This run uses the ASAP7 PDK with modified .lib files. The gates' delay, capacitance and power values were changed, so the results differ from those of the original ASAP7. The other PDK files (.lef, .gds, wire RC) are unchanged.

### src/rtl/mem_access_pkg.sv
// Shared encodings, FSM states and alignment check for the data-memory access controller.
// Pure declarations; no timing or flow-control behaviour lives here.
package mem_access_pkg;

    localparam logic [1:0] SIZE_BYTE = 2'b00;
    localparam logic [1:0] SIZE_HALF = 2'b01;
    localparam logic [1:0] SIZE_WORD = 2'b10;

    typedef enum logic [2:0] {
        ST_IDLE,
        ST_RD_WAIT,
        ST_RD_DATA,
        ST_WRITE,
        ST_RESP
    } state_t;

    // A request errors when it is misaligned for its size or uses the reserved size code.
    function automatic logic access_err(input logic [1:0] size, input logic [1:0] offset);
        logic err;
        case (size)
            SIZE_BYTE: err = 1'b0;
            SIZE_HALF: err = offset[0];
            SIZE_WORD: err = (offset != 2'b00);
            default:   err = 1'b1;
        endcase
        return err;
    endfunction

endpackage

### src/rtl/mem_byte_lane.sv
// Byte-lane steering: merges store data into a RAM word and extracts/extends load lanes.
// Purely combinational, zero latency; no flow control.
module mem_byte_lane
    import mem_access_pkg::*;
(
    input  logic [31:0] word,
    input  logic [1:0]  offset,
    input  logic [1:0]  size,
    input  logic        sign_ext,
    input  logic [31:0] wdata,
    output logic [31:0] merged,
    output logic [31:0] extracted
);

    logic [7:0]  lane_b;
    logic [15:0] lane_h;

    assign lane_b = word[{offset, 3'b000} +: 8];
    assign lane_h = word[{offset[1], 4'b0000} +: 16];

    always_comb begin
        merged    = word;
        extracted = word;
        case (size)
            SIZE_BYTE: begin
                merged[{offset, 3'b000} +: 8] = wdata[7:0];
                extracted = {{24{sign_ext & lane_b[7]}}, lane_b};
            end
            SIZE_HALF: begin
                merged[{offset[1], 4'b0000} +: 16] = wdata[15:0];
                extracted = {{16{sign_ext & lane_h[15]}}, lane_h};
            end
            default: begin
                merged    = wdata;
                extracted = word;
            end
        endcase
    end

endmodule

### src/rtl/data_mem_access_ctrl.sv
// Byte/half/word load-store front end for a word RAM; 1/2/3/4 cycles for error/word store/load/sub-word store.
// One request in flight; req_ready only in IDLE, responses are a single-cycle pulse with no backpressure.
module data_mem_access_ctrl
    import mem_access_pkg::*;
#(
    parameter int ADDR_WIDTH     = 32,
    parameter int DATA_WIDTH     = 32,
    parameter int MEM_ADDR_WIDTH = 8
) (
    input  logic                      clk,
    input  logic                      reset,
    input  logic                      req_valid,
    output logic                      req_ready,
    input  logic                      req_we,
    input  logic [1:0]                req_size,
    input  logic                      req_signed,
    input  logic [ADDR_WIDTH-1:0]     req_addr,
    input  logic [DATA_WIDTH-1:0]     req_wdata,
    output logic                      rsp_valid,
    output logic                      rsp_err,
    output logic [DATA_WIDTH-1:0]     rsp_rdata,
    output logic [MEM_ADDR_WIDTH-1:0] ram_addr,
    output logic [DATA_WIDTH-1:0]     ram_data,
    output logic                      ram_we,
    input  logic [DATA_WIDTH-1:0]     ram_q
);

    state_t                    state, state_nxt;
    logic [MEM_ADDR_WIDTH+1:0] addr_q;
    logic [1:0]                size_q;
    logic                      signed_q;
    logic                      we_q;
    logic [DATA_WIDTH-1:0]     wdata_q;
    logic [DATA_WIDTH-1:0]     rdata_q;
    logic [DATA_WIDTH-1:0]     wr_word_q;
    logic                      err_q;
    logic                      accept;
    logic                      req_err;
    logic [DATA_WIDTH-1:0]     merged;
    logic [DATA_WIDTH-1:0]     extracted;
    logic                      unused_addr_hi;

    // Upper address bits fall outside the RAM, so accesses wrap modulo its depth.
    assign unused_addr_hi = ^req_addr[ADDR_WIDTH-1:MEM_ADDR_WIDTH+2];

    assign accept   = req_valid && req_ready;
    assign req_err  = access_err(req_size, req_addr[1:0]);
    assign ram_addr = addr_q[MEM_ADDR_WIDTH+1:2];
    assign ram_data = wr_word_q;
    assign rsp_err  = err_q;
    assign rsp_rdata = rdata_q;

    mem_byte_lane u_lane (
        .word      (ram_q),
        .offset    (addr_q[1:0]),
        .size      (size_q),
        .sign_ext  (signed_q),
        .wdata     (wdata_q),
        .merged    (merged),
        .extracted (extracted)
    );

    always_ff @(posedge clk or negedge reset) begin
        if (!reset) begin
            state <= ST_IDLE;
        end else begin
            state <= state_nxt;
        end
    end

    always_comb begin
        state_nxt = state;
        case (state)
            ST_IDLE: begin
                if (accept) begin
                    if (req_err)                              state_nxt = ST_RESP;
                    else if (req_we && req_size == SIZE_WORD) state_nxt = ST_WRITE;
                    else                                      state_nxt = ST_RD_WAIT;
                end
            end
            ST_RD_WAIT: state_nxt = ST_RD_DATA;
            ST_RD_DATA: state_nxt = we_q ? ST_WRITE : ST_RESP;
            ST_WRITE:   state_nxt = ST_RESP;
            ST_RESP:    state_nxt = ST_IDLE;
            default:    state_nxt = ST_IDLE;
        endcase
    end

    always_comb begin
        req_ready = 1'b0;
        rsp_valid = 1'b0;
        ram_we    = 1'b0;
        case (state)
            ST_IDLE:  req_ready = 1'b1;
            ST_WRITE: ram_we    = 1'b1;
            ST_RESP:  rsp_valid = 1'b1;
            default:  ;
        endcase
    end

    // Load data is cleared at acceptance so stores and errors respond with zero.
    always_ff @(posedge clk or negedge reset) begin
        if (!reset) begin
            addr_q    <= '0;
            size_q    <= '0;
            signed_q  <= 1'b0;
            we_q      <= 1'b0;
            wdata_q   <= '0;
            rdata_q   <= '0;
            wr_word_q <= '0;
            err_q     <= 1'b0;
        end else if (accept) begin
            addr_q    <= req_addr[MEM_ADDR_WIDTH+1:0];
            size_q    <= req_size;
            signed_q  <= req_signed;
            we_q      <= req_we;
            wdata_q   <= req_wdata;
            rdata_q   <= '0;
            wr_word_q <= req_wdata;
            err_q     <= req_err;
        end else if (state == ST_RD_DATA) begin
            if (we_q) wr_word_q <= merged;
            else      rdata_q   <= extracted;
        end
    end

endmodule

### config.mk
export PLATFORM = asap7
export DESIGN_NAME = data_mem_access_ctrl
export DESIGN_NICKNAME = d
export VERILOG_FILES = /design/src/rtl/mem_access_pkg.sv /design/src/rtl/mem_byte_lane.sv /design/src/rtl/data_mem_access_ctrl.sv
export SDC_FILE = /design/constraint.sdc
export NUM_CORES = 1
export LEC_CHECK = 0
export ABC_AREA = 1
export BC_NLDM_LIB_FILES = /design/modified/asap7sc7p5t_AO_RVT_FF_nldm_211120.lib /design/modified/asap7sc7p5t_INVBUF_RVT_FF_nldm_220122.lib /design/modified/asap7sc7p5t_OA_RVT_FF_nldm_211120.lib /design/modified/asap7sc7p5t_SIMPLE_RVT_FF_nldm_211120.lib /design/modified/asap7sc7p5t_SEQ_RVT_FF_nldm_220123.lib
export BUFFER_PORTS_ARGS = -buffer_cell BUFx4_ASAP7_75t_R
export CORE_ASPECT_RATIO = 2
export CORE_MARGIN = 0.75
export CORE_UTILIZATION = 55
export CORNER = BC
export CTS_CLUSTER_DIAMETER = 8
export DETAILED_ROUTE_END_ITERATION = 10
export PLACE_DENSITY = 0.79
export SLEW_MARGIN = 20
export SYNTH_ARGS = -nofsm -noshare
export SYNTH_HDL_FRONTEND = slang
export SYNTH_SLANG_ARGS = --single-unit
export TNS_END_PERCENT = 100
### constraint.sdc
# times in ps, capacitances in fF
create_clock -name clk -period 800 [get_ports clk]
set_clock_uncertainty 5 [all_clocks]
set_input_delay 80 -clock clk [delete_from_list [all_inputs] [get_ports clk]]
set_output_delay 80 -clock clk [all_outputs]
set_load 1 [all_outputs]
### asap7_excerpts/config.mk
# Some lines of asap7/config.mk
# The design's config.mk overrides what is set with ?=.
export DONT_USE_CELLS          = *x1p*_ASAP7* *xp*_ASAP7*
export DONT_USE_CELLS          += SDF* ICG*
export MIN_ROUTING_LAYER       ?= M2
export MIN_CLK_ROUTING_LAYER   ?= M4
export MAX_ROUTING_LAYER       ?= M7
### asap7_excerpts/tech.lef
# Some lines of asap7/lef/asap7_tech_1x_201209.lef
LAYER M1
  TYPE ROUTING ;
  DIRECTION VERTICAL ;
  PITCH 0.036 ;
  WIDTH 0.018 ;
END M1
LAYER M2
  TYPE ROUTING ;
  DIRECTION HORIZONTAL ;
  WIDTH 0.018 ;
  PITCH 0.045 0.036 ;
END M2
LAYER M3
  TYPE ROUTING ;
  DIRECTION VERTICAL ;
  PITCH 0.036 ;
  WIDTH 0.018 ;
END M3
LAYER M4
  TYPE ROUTING ;
  DIRECTION HORIZONTAL ;
  PITCH 0.048 ;
  WIDTH 0.024 ;
END M4
LAYER M5
  TYPE ROUTING ;
  DIRECTION VERTICAL ;
  PITCH 0.048 ;
  WIDTH 0.024 ;
END M5
LAYER M6
  TYPE ROUTING ;
  DIRECTION HORIZONTAL ;
  PITCH 0.064 ;
  WIDTH 0.032 ;
END M6
LAYER M7
  TYPE ROUTING ;
  DIRECTION VERTICAL ;
  PITCH 0.064 ;
  WIDTH 0.032 ;
  TYPE ROUTING ;
  DIRECTION VERTICAL ;
END M7
# Some lines of asap7/lef/asap7sc7p5t_28_R_1x_220121a.lef
SITE asap7sc7p5t
  CLASS CORE ;
  SIZE 0.054 BY 0.270 ;
END asap7sc7p5t
### asap7_excerpts/setRC.tcl
# Some lines of asap7/setRC.tcl
# kohm/um and fF/um, for estimates until the routed wires are extracted.
set_layer_rc -layer M2 -resistance 4.62311E-02 -capacitance 1.84542E-01
set_layer_rc -layer M3 -resistance 3.63251E-02 -capacitance 1.53955E-01
set_layer_rc -layer M4 -resistance 2.03083E-02 -capacitance 1.89434E-01
set_layer_rc -layer M5 -resistance 1.93005E-02 -capacitance 1.71593E-01
set_layer_rc -layer M6 -resistance 1.18619E-02 -capacitance 1.76146E-01
set_layer_rc -layer M7 -resistance 1.25311E-02 -capacitance 1.47030E-01
set_wire_rc -signal -resistance 3.23151E-02 -capacitance 1.73323E-01
set_wire_rc -clock -resistance 5.13971E-02 -capacitance 1.44549E-01
### asap7_excerpts/modified/cells.lib
/* Modified .lib (not the original ASAP7 values) */
/* An excerpt, not the whole library; the values are the modified ones that the flow read. Cells:
   for some kinds of gate, the type with the most total area after synthesis. Some cells of the
   worst setup path after synthesis are included. Delay tables are given for some arcs of that path,
   cut to the rows and columns near its slews and loads. The other tables are samples, cut to their
   first index points. Units and nominal conditions, the same in each file, are given once.
   Everything else is left out. */
/* /design/modified/asap7sc7p5t_AO_RVT_FF_nldm_211120.lib (modified) */
library (asap7sc7p5t_AO_RVT_FF_nldm_211120) {
  delay_model : table_lookup;
  capacitive_load_unit (1,ff);
  leakage_power_unit : "1pW";
  time_unit : "1ps";
  voltage_unit : "1V";
  nom_voltage : 0.77;
  lu_table_template (delay_template_7x7_x1) {
    variable_1 : input_net_transition;
    variable_2 : total_output_net_capacitance;
  }
  power_lut_template (power_template_7x7_x1) {
    variable_1 : input_transition_time;
    variable_2 : total_output_net_capacitance;
  }
  cell (AOI21x1_ASAP7_75t_R) {
    area : 0.11664;
    leakage_power () {
      value : 111.494;
    }
    pin (Y) {
      direction : output;
      function : "(!A1 * !B) + (!A2 * !B)";
      max_capacitance : 23.04;
      timing () {
        related_pin : "A1";
        timing_sense : negative_unate;
        timing_type : combinational;
        cell_rise (delay_template_7x7_x1) {
          index_1 ("5, 10");
          index_2 ("0.36, 0.72, 1.44");
          values ( \
            "7.10209, 8.3352, 10.6847", \
            "8.22094, 9.59178, 11.982" \
          );
        }
      }
      internal_power () {
        related_pin : "B";
        when : "(!A1 * !A2)";
        rise_power (power_template_7x7_x1) {
          index_1 ("5, 10, 20");
          index_2 ("0.36, 0.72");
          values ( \
            "0.269584, 0.273553", \
            "0.265047, 0.267249", \
            "0.268571, 0.269358" \
          );
        }
      }
    }
    pin (A1) {
      direction : input;
      capacitance : 1.46295;
    }
    pin (A2) {
      direction : input;
      capacitance : 1.28593;
    }
    pin (B) {
      direction : input;
      capacitance : 1.46511;
    }
  }
}
/* /design/modified/asap7sc7p5t_INVBUF_RVT_FF_nldm_220122.lib (modified) */
library (asap7sc7p5t_INVBUF_RVT_FF_nldm_211120) {
  lu_table_template (delay_template_7x7_x1) {
    variable_1 : input_net_transition;
    variable_2 : total_output_net_capacitance;
  }
  cell (BUFx2_ASAP7_75t_R) {
    area : 0.0729;
    leakage_power () {
      value : 174.827;
    }
    pin (Y) {
      direction : output;
      function : "A";
      max_capacitance : 92.16;
    }
    pin (A) {
      direction : input;
      capacitance : 0.675139;
    }
  }
  cell (BUFx3_ASAP7_75t_R) {
    area : 0.08748;
    pin (Y) {
      direction : output;
      function : "A";
      max_capacitance : 92.16;
      timing () {
        related_pin : "A";
        timing_sense : positive_unate;
        timing_type : combinational;
        cell_fall (delay_template_7x7_x1) {
          index_1 ("10, 20, 40, 80");
          index_2 ("11.52, 23.04");
          values ( \
            "27.2629, 38.0799", \
            "30.95, 41.7583", \
            "36.8135, 47.6731", \
            "45.0025, 55.9456" \
          );
        }
      }
    }
    pin (A) {
      direction : input;
      capacitance : 0.81141;
    }
  }
  cell (INVx1_ASAP7_75t_R) {
    area : 0.04374;
    leakage_power () {
      value : 43.0534;
    }
    pin (Y) {
      direction : output;
      function : "!A";
      max_capacitance : 46.08;
    }
    pin (A) {
      direction : input;
      capacitance : 1.05292;
    }
  }
  cell (INVx3_ASAP7_75t_R) {
    area : 0.0729;
    pin (Y) {
      direction : output;
      function : "!A";
      max_capacitance : 92.16;
      timing () {
        related_pin : "A";
        timing_sense : negative_unate;
        timing_type : combinational;
        cell_rise (delay_template_7x7_x1) {
          index_1 ("20, 40");
          index_2 ("1.44, 2.88, 5.76, 11.52");
          values ( \
            "6.64494, 8.71306, 11.9829, 17.055", \
            "8.80638, 11.6481, 16.0482, 22.7096" \
          );
        }
      }
    }
    pin (A) {
      direction : input;
      capacitance : 3.01755;
    }
  }
}
/* /design/modified/asap7sc7p5t_OA_RVT_FF_nldm_211120.lib (modified) */
library (asap7sc7p5t_OA_RVT_FF_nldm_211120) {
  lu_table_template (delay_template_7x7_x1) {
    variable_1 : input_net_transition;
    variable_2 : total_output_net_capacitance;
  }
  cell (OA21x2_ASAP7_75t_R) {
    area : 0.10206;
    leakage_power () {
      value : 228.498;
    }
    pin (Y) {
      direction : output;
      function : "(A1 * B) + (A2 * B)";
      max_capacitance : 92.16;
      timing () {
        related_pin : "A1";
        timing_sense : positive_unate;
        timing_type : combinational;
        cell_rise (delay_template_7x7_x1) {
          index_1 ("5, 10");
          index_2 ("1.44, 2.88");
          values ( \
            "23.0389, 26.7666", \
            "25.1917, 28.9203" \
          );
        }
      }
    }
    pin (A1) {
      direction : input;
      capacitance : 0.884251;
    }
    pin (A2) {
      direction : input;
      capacitance : 0.927341;
    }
    pin (B) {
      direction : input;
      capacitance : 0.909939;
    }
  }
}
/* /design/modified/asap7sc7p5t_SIMPLE_RVT_FF_nldm_211120.lib (modified) */
library (asap7sc7p5t_SIMPLE_RVT_FF_nldm_250407) {
  lu_table_template (delay_template_7x7) {
    variable_1 : input_net_transition;
    variable_2 : total_output_net_capacitance;
  }
  power_lut_template (power_template_7x7) {
    variable_1 : input_transition_time;
    variable_2 : total_output_net_capacitance;
  }
  cell (AND4x1_ASAP7_75t_R) {
    area : 0.10206;
    cell_leakage_power : 151.514;
    leakage_power () {
      value : 151.514;
    }
    pin (Y) {
      direction : output;
      function : "(A * B * C * D)";
      max_capacitance : 46.08;
      timing () {
        related_pin : "A";
        timing_sense : positive_unate;
        timing_type : combinational;
        cell_rise (delay_template_7x7) {
          index_1 ("5, 10");
          index_2 ("0.72, 1.44, 2.88");
          values ( \
            "24.1736, 27.8379, 33.989", \
            "25.6437, 29.3064, 35.4421" \
          );
        }
      }
    }
    pin (A) {
      direction : input;
      capacitance : 0.992961;
    }
    pin (B) {
      direction : input;
      capacitance : 0.926927;
    }
    pin (C) {
      direction : input;
      capacitance : 0.924288;
    }
    pin (D) {
      direction : input;
      capacitance : 0.951385;
    }
  }
  cell (NAND2x1_ASAP7_75t_R) {
    area : 0.08748;
    cell_leakage_power : 190.59;
    leakage_power () {
      value : 190.59;
    }
    pin (Y) {
      direction : output;
      function : "(!A) + (!B)";
      max_capacitance : 46.08;
    }
    pin (A) {
      direction : input;
      capacitance : 1.11135;
    }
    pin (B) {
      direction : input;
      capacitance : 1.11297;
    }
  }
  cell (NAND2x2_ASAP7_75t_R) {
    area : 0.1458;
    pin (Y) {
      direction : output;
      function : "(!A) + (!B)";
      max_capacitance : 92.16;
      timing () {
        related_pin : "A";
        timing_sense : negative_unate;
        timing_type : combinational;
        cell_rise (delay_template_7x7) {
          index_1 ("40, 80");
          index_2 ("1.44, 2.88, 5.76");
          values ( \
            "20.4718, 24.3777, 31.0804", \
            "28.1014, 33.1872, 41.9985" \
          );
        }
      }
    }
    pin (A) {
      direction : input;
      capacitance : 2.16206;
    }
    pin (B) {
      direction : input;
      capacitance : 2.28841;
    }
  }
  cell (NOR2x1_ASAP7_75t_R) {
    area : 0.08748;
    cell_leakage_power : 115.6;
    leakage_power () {
      value : 115.6;
    }
    pin (Y) {
      direction : output;
      function : "(!A * !B)";
      max_capacitance : 46.08;
      internal_power () {
        related_pin : "B";
        rise_power (power_template_7x7) {
          index_1 ("5, 10");
          index_2 ("0.72, 1.44");
          values ( \
            "0.407944, 0.417372", \
            "0.397462, 0.40528" \
          );
        }
      }
    }
    pin (A) {
      direction : input;
      capacitance : 1.20928;
    }
    pin (B) {
      direction : input;
      capacitance : 1.22565;
    }
  }
  cell (NOR2x2_ASAP7_75t_R) {
    area : 0.1458;
    pin (Y) {
      direction : output;
      function : "(!A * !B)";
      max_capacitance : 92.16;
      timing () {
        related_pin : "B";
        timing_sense : negative_unate;
        timing_type : combinational;
        cell_fall (delay_template_7x7) {
          index_1 ("5, 10, 20, 40");
          index_2 ("5.76, 11.52, 23.04");
          values ( \
            "13.2073, 21.2143, 37.0807", \
            "14.9999, 23.0631, 38.9664", \
            "18.5812, 26.7612, 42.7188", \
            "23.7568, 33.8938, 50.287" \
          );
        }
      }
    }
    pin (A) {
      direction : input;
      capacitance : 2.34022;
    }
    pin (B) {
      direction : input;
      capacitance : 2.4715;
    }
  }
  cell (OR2x2_ASAP7_75t_R) {
    area : 0.08748;
    cell_leakage_power : 154.859;
    leakage_power () {
      value : 154.859;
    }
    pin (Y) {
      direction : output;
      function : "(A) + (B)";
      max_capacitance : 92.16;
      timing () {
        related_pin : "A";
        timing_sense : positive_unate;
        timing_type : combinational;
        cell_rise (delay_template_7x7) {
          index_1 ("10, 20");
          index_2 ("1.44, 2.88");
          values ( \
            "14.4184, 16.5562", \
            "17.0952, 19.2329" \
          );
        }
      }
    }
    pin (A) {
      direction : input;
      capacitance : 0.648754;
    }
    pin (B) {
      direction : input;
      capacitance : 0.646407;
    }
  }
  cell (TIEHIx1_ASAP7_75t_R) {
    area : 0.04374;
    cell_leakage_power : 1.50483;
    leakage_power () {
      value : 1.50483;
    }
    pin (H) {
      direction : output;
      function : "1";
    }
  }
}
/* /design/modified/asap7sc7p5t_SEQ_RVT_FF_nldm_220123.lib (modified) */
library (asap7sc7p5t_SEQ_RVT_FF_nldm_220123) {
  lu_table_template (delay_template_7x7) {
    variable_1 : input_net_transition;
    variable_2 : total_output_net_capacitance;
  }
  power_lut_template (passive_power_template_7x1) {
    variable_1 : input_transition_time;
  }
  cell (DFFASRHQNx1_ASAP7_75t_R) {
    area : 0.37908;
    leakage_power () {
      value : 490.024;
    }
    pin (QN) {
      direction : output;
      function : "IQN";
      max_capacitance : 46.08;
      timing () {
        related_pin : "CLK";
        timing_sense : non_unate;
        timing_type : rising_edge;
        cell_fall (delay_template_7x7) {
          index_1 ("5, 10");
          index_2 ("5.76, 11.52, 23.04");
          values ( \
            "69.3596, 88.4686, 122.58", \
            "71.2476, 90.3559, 124.438" \
          );
        }
      }
    }
    pin (CLK) {
      direction : input;
      capacitance : 0.513215;
      internal_power () {
        when : "(!D * !RESETN * !SETN * !QN)";
        rise_power (passive_power_template_7x1) {
          index_1 ("5, 10");
          values ( \
            "0.384675, 0.379109" \
          );
        }
      }
    }
    pin (D) {
      direction : input;
      capacitance : 0.635898;
    }
    pin (RESETN) {
      direction : input;
      capacitance : 0.818967;
    }
    pin (SETN) {
      direction : input;
      capacitance : 1.18775;
    }
    ff (IQN,IQNN) {
      clear : "!SETN";
      clocked_on : "CLK";
      next_state : "!D";
      preset : "!RESETN";
    }
  }
}
The following results are with the modified .lib, not the original.
Cells and area after synthesis, for the excerpt's cell types

Cells by type:

| cell                          | number | total area (um^2) |
|---|---|---|
| DFFASRHQNx1                   | 114    | 43.215 |
| AOI21x1                       | 126    | 14.697 |
| NOR2x1                        | 126    | 11.022 |
| INVx1                         | 210    | 9.185 |
| NAND2x1                       | 81     | 7.086 |
| BUFx2                         | 35     | 2.552 |
| OR2x2                         | 17     | 1.487 |
| BUFx3                         | 15     | 1.312 |
| NOR2x2                        | 5      | 0.729 |
| OA21x2                        | 4      | 0.408 |
| NAND2x2                       | 2      | 0.292 |
| AND4x1                        | 2      | 0.204 |
| INVx3                         | 2      | 0.146 |
| TIEHIx1                       | 1      | 0.044 |
| types not in the excerpt (12) | 213    | 22.176 |
| total                         | 953    | 114.555 |

Worst setup path after synthesis, arc by arc

Ideal clock, no wire load.

Path kind: reg2reg
Launch clock arrival: 0.0 ps

Arcs:

| cell        | pins    | transitions | input slew (ps) | load (fF) | arc delay (ps) |
|---|---|---|---|---|---|
| DFFASRHQNx1 | CLK->QN | rise->fall  | 0.0             | 6.90      | 71.3 |
| NAND2x2     | A->Y    | fall->rise  | 56.2            | 3.70      | 30.1 |
| NOR2x2      | B->Y    | rise->fall  | 33.5            | 5.82      | 22.2 |
| INVx3       | A->Y    | fall->rise  | 26.4            | 5.48      | 12.9 |
| NOR2x2      | B->Y    | rise->fall  | 15.9            | 6.24      | 17.8 |
| NOR2x2      | A->Y    | fall->rise  | 25.3            | 10.36     | 27.5 |
| INVx3       | A->Y    | rise->fall  | 42.8            | 8.15      | 16.6 |
| BUFx3       | A->Y    | fall->fall  | 20.9            | 12.23     | 31.9 |
| NOR2x1      | B->Y    | fall->rise  | 27.7            | 0.63      | 11.4 |
| OR2x2       | A->Y    | rise->rise  | 14.8            | 0.64      | 14.5 |

Arrival time: 256.2 ps
Data required time: 777.1 ps
Path slack: 520.9 ps

The following results are with the modified .lib, not the original.
==> flow_summary.json <==
{
  "drt_iter0_drc": 146,
  "rows": 75,
  "routed_wl_um": 2520,
  "hold_path_class": "in -> async",
  "vias_per_cell": 6.29,
  "violations": "hold timing",
  "fp.dieH_um": 21.9,
  "cts_resized": 0,
  "grt_pass1_vias": 8065,
  "slew_headroom": 0.313,
  "postCtsSetupBuffers": 0,
  "hold_buffers": 0,
  "layout_worst_path_cycle_share": 0.622,
  "crit_slowest_cell": "DFFASRHQNx1",
  "grt_pass1_wl_um": 4010,
  "status": "complete, but fails checks",
  "finalSetupTns_ps": 0,
  "dp_hpwl_um": 1980,
  "synthCells": 953,
  "hold_viol_final": 1,
  "dr_total_vias": 8506,
  "whs_ps": -0.868,
  "yosys.cell_types.count": 26,
  "insertedDiodeCount": 0,
  "cts_sinks": 114,
  "io_pins": 179,
  "peakVddDrop_mv": 4.37,
  "post-route-drc-count": 0,
  "finalSetupViolCount": 0,
  "synthTopCellsByArea": "DFFASRHQNx1, AOI21x1, AO21x1",
  "r2r-start": "size_q[1]$_DFFE_PN0P_",
  "clock_path_buffers": 2,
  "die_x_um": 11.7,
  "syn_avg_cell_area_um2": 0.120,
  "crit_start": "size_q[1]$_DFFE_PN0P_",
  "synth_area_um2": 115,
  "slowest_delay_ps": 113,
  "crit_type": "reg -> reg",
  "yosys_most_used_dff": "DFFASRHQNx1",
  "synth.top_cell.area_share": 0.377,
  "multiInputGateArea_um2": 56.1,
  "switching_share": 0.460,
  "maxSlewViolCount": 0,
  "regArea_um2": 43.2,
  "wire_per_inst_um": 1.86,
  "die-area_um2": 256,
  "power.switching_w": 0.000881,
  "synth-async-reset-ratio": 1.00,
  "core-area_um2": 206,
  "crit_fanout": 42,
  "nets": 1293,
  "htree_levels": 4,
  "yosys.area.top_type": "DFFASRHQNx1",
  "period_minus_slack_ps": 498,
  "grt_overflow": 0,
  "combPwrFrac": 0.555,
  "cts-buffers-inserted": 17,
  "synth_seq_cells": 114,
  "post-route-util": 0.687,
  "power_density_mw_per_mm2": 13600,
  "p_leak_nw": 137,
  "fmax_mhz": 2010,
  "io_buffers": 156,
  "cp_data_required_time_ps": 869,
  "crit_arrival_ps": 567,
  "cap_violations": 0,
  "crit_top_cell": "AOI21x1",
  "area_growth_pct": 23.3,
  "r2r_slack_ps": 302,
  "grt_max_degree": 94,
  "path_cells": "INVx2 > NOR2x2 > BUFx3 > INVx1 > AOI211x1 > AOI21x1 > BUFx6f > AOI21x1 > OR2x2",
  "insertion_delay_ps": 81,
  "start_util": 0.557,
  "end_kind": "register",
  "startpoint_type": "register",
  "p_int_w": 0.00103,
  "gp_congestion": 0.644,
  "nFillCells": 1116,
  "seq_area_frac_synth": 0.377,
  "rsz0062_at_grt": "no",
  "grt_util_all_layers": 0.124,
  "pwr-share-seq": 0.270,
  "dr.pass1.iters": 4,
  "yosys_warnings": 1,
  "clk_pin_slew_ps": 13,
  "root_buffer": "BUFx4",
  "tightest_slew_ps": 220,
  "ant_nets": 0,
  "drive_gt1_frac": 0.192,
  "clockPowerShare": 0.175,
  "cts_tree": "done"
}
-- Yosys cell counts (2+ instances only) --
cell and n:
NOR2x2 5, AOI22x1 47, NAND2x1 81, DFFASRHQNx1 114
NAND2x2 2, OA21x2 4, BUFx4f 3, AND3x1 2
BUFx3 15, AOI21x1 126, INVx3 2, INVx1 210
OR2x2 17, INVx2 3, BUFx12f 2, AND4x1 2
BUFx2 35, BUFx6f 5, NOR2x1 126, AO21x1 146
-- cells in the final DEF, fill, tap and decap left out, drive strengths merged --
master | synthesis | layout
BUF | 61 | 191
OAI21 | 1 | 1
AND4 | 2 | 2
TIEHI | 1 | 114
OA21 | 4 | 4
AOI21 | 126 | 126
AO21 | 146 | 146
INV | 216 | 223
AOI22 | 47 | 47
AND3 | 2 | 2
NAND2 | 83 | 83
AOI211 | 1 | 1
DFFASRHQN | 114 | 114
OR5 | 1 | 1
NOR2 | 131 | 131
OR2 | 17 | 17
-- critical path, delay by kind of cell, from the launching register on --
kind	cells	cell delay, ps
and+or+nand+nor	2	41
buffers and inverters	4	222
DFF	1	113
AOI/OAI and AO/OA	3	76
-- power groups by stage --
stage	registers [W]	logic, W	clock network, W
3_3_place_gp	0.000522	0.00105	0
4_1_cts	0.000517	0.00106	0.000337
3_5_place_dp	0.000522	0.00106	0
6_report	0.000517	0.00106	0.000335
5_1_grt	0.000523	0.00111	0.000345
2_1_floorplan	0.000490	0.000898	0
-- cell type report --
type                    count  area share
multi-input cells         561       0.397
inverters                 216      0.0679
repair buffers            166       0.120
tie cells                 114      0.0353
clock inverters             7     0.00299
clock buffers              25      0.0398
well taps                 150      0.0310
flip-flops and latches    114       0.306
-- path summary, 6_finish.rpt --
path | end | depth (start not counted)
setup reg to reg | rsp_rdata[22]$_DFFE_PN0P_ | 9
hold / removal | ram_data[3]$_DFFE_PN0P_ | 1
min in group clk | addr_q[8]$_DFFE_PN0P_ | 2
hold reg to reg | ram_data[29]$_DFFE_PN0P_ | 1
max in group asynchronous | wdata_q[25]$_DFFE_PN0P_ | 2
setup / recovery | rsp_rdata[22]$_DFFE_PN0P_ | 9
-- flip-flops by register name, indices dropped and copies added (netlist names) --
register	count
signed_q	1
wdata_q	32
ram_data	32
state	3
we_q	1
rsp_err	1
size_q	2
addr_q	10
rsp_rdata	32
-- metal layers --
metal / global-route usage / wire length (um)
M5: 0.0516 / 130
M4: 0.0295 / 231
M6: 0 / 0
M7: 0 / 0
M2: 0.253 / 790
M3: 0.270 / 1360
-- logic make-up after synthesis --
group,share of synthesized area
buf+inv,0.132
compound gates,0.306
simple gates,0.184
other cells,0.000382
flops,0.377
-- per-stage QoR --
stage | cells | hold slack, ps | setup WS, ps | cell area [um^2] | power, W
2_1_floorplan | 1066 | 45.2 | 521 | 119 | 0.00139
3_3_place_gp | 1320 | 46.7 | 312 | 135 | 0.00157
3_5_place_dp | 1320 | 46.6 | 308 | 135 | 0.00158
4_1_cts | 1352 | 5.54 | 304 | 141 | 0.00191
5_1_grt | 1353 | 1.35 | 286 | 141 | 0.00198
6_report | 1353 | -0.868 | 302 | 141 | 0.00192
Note: power is estimated with default switching activity, not from simulation.
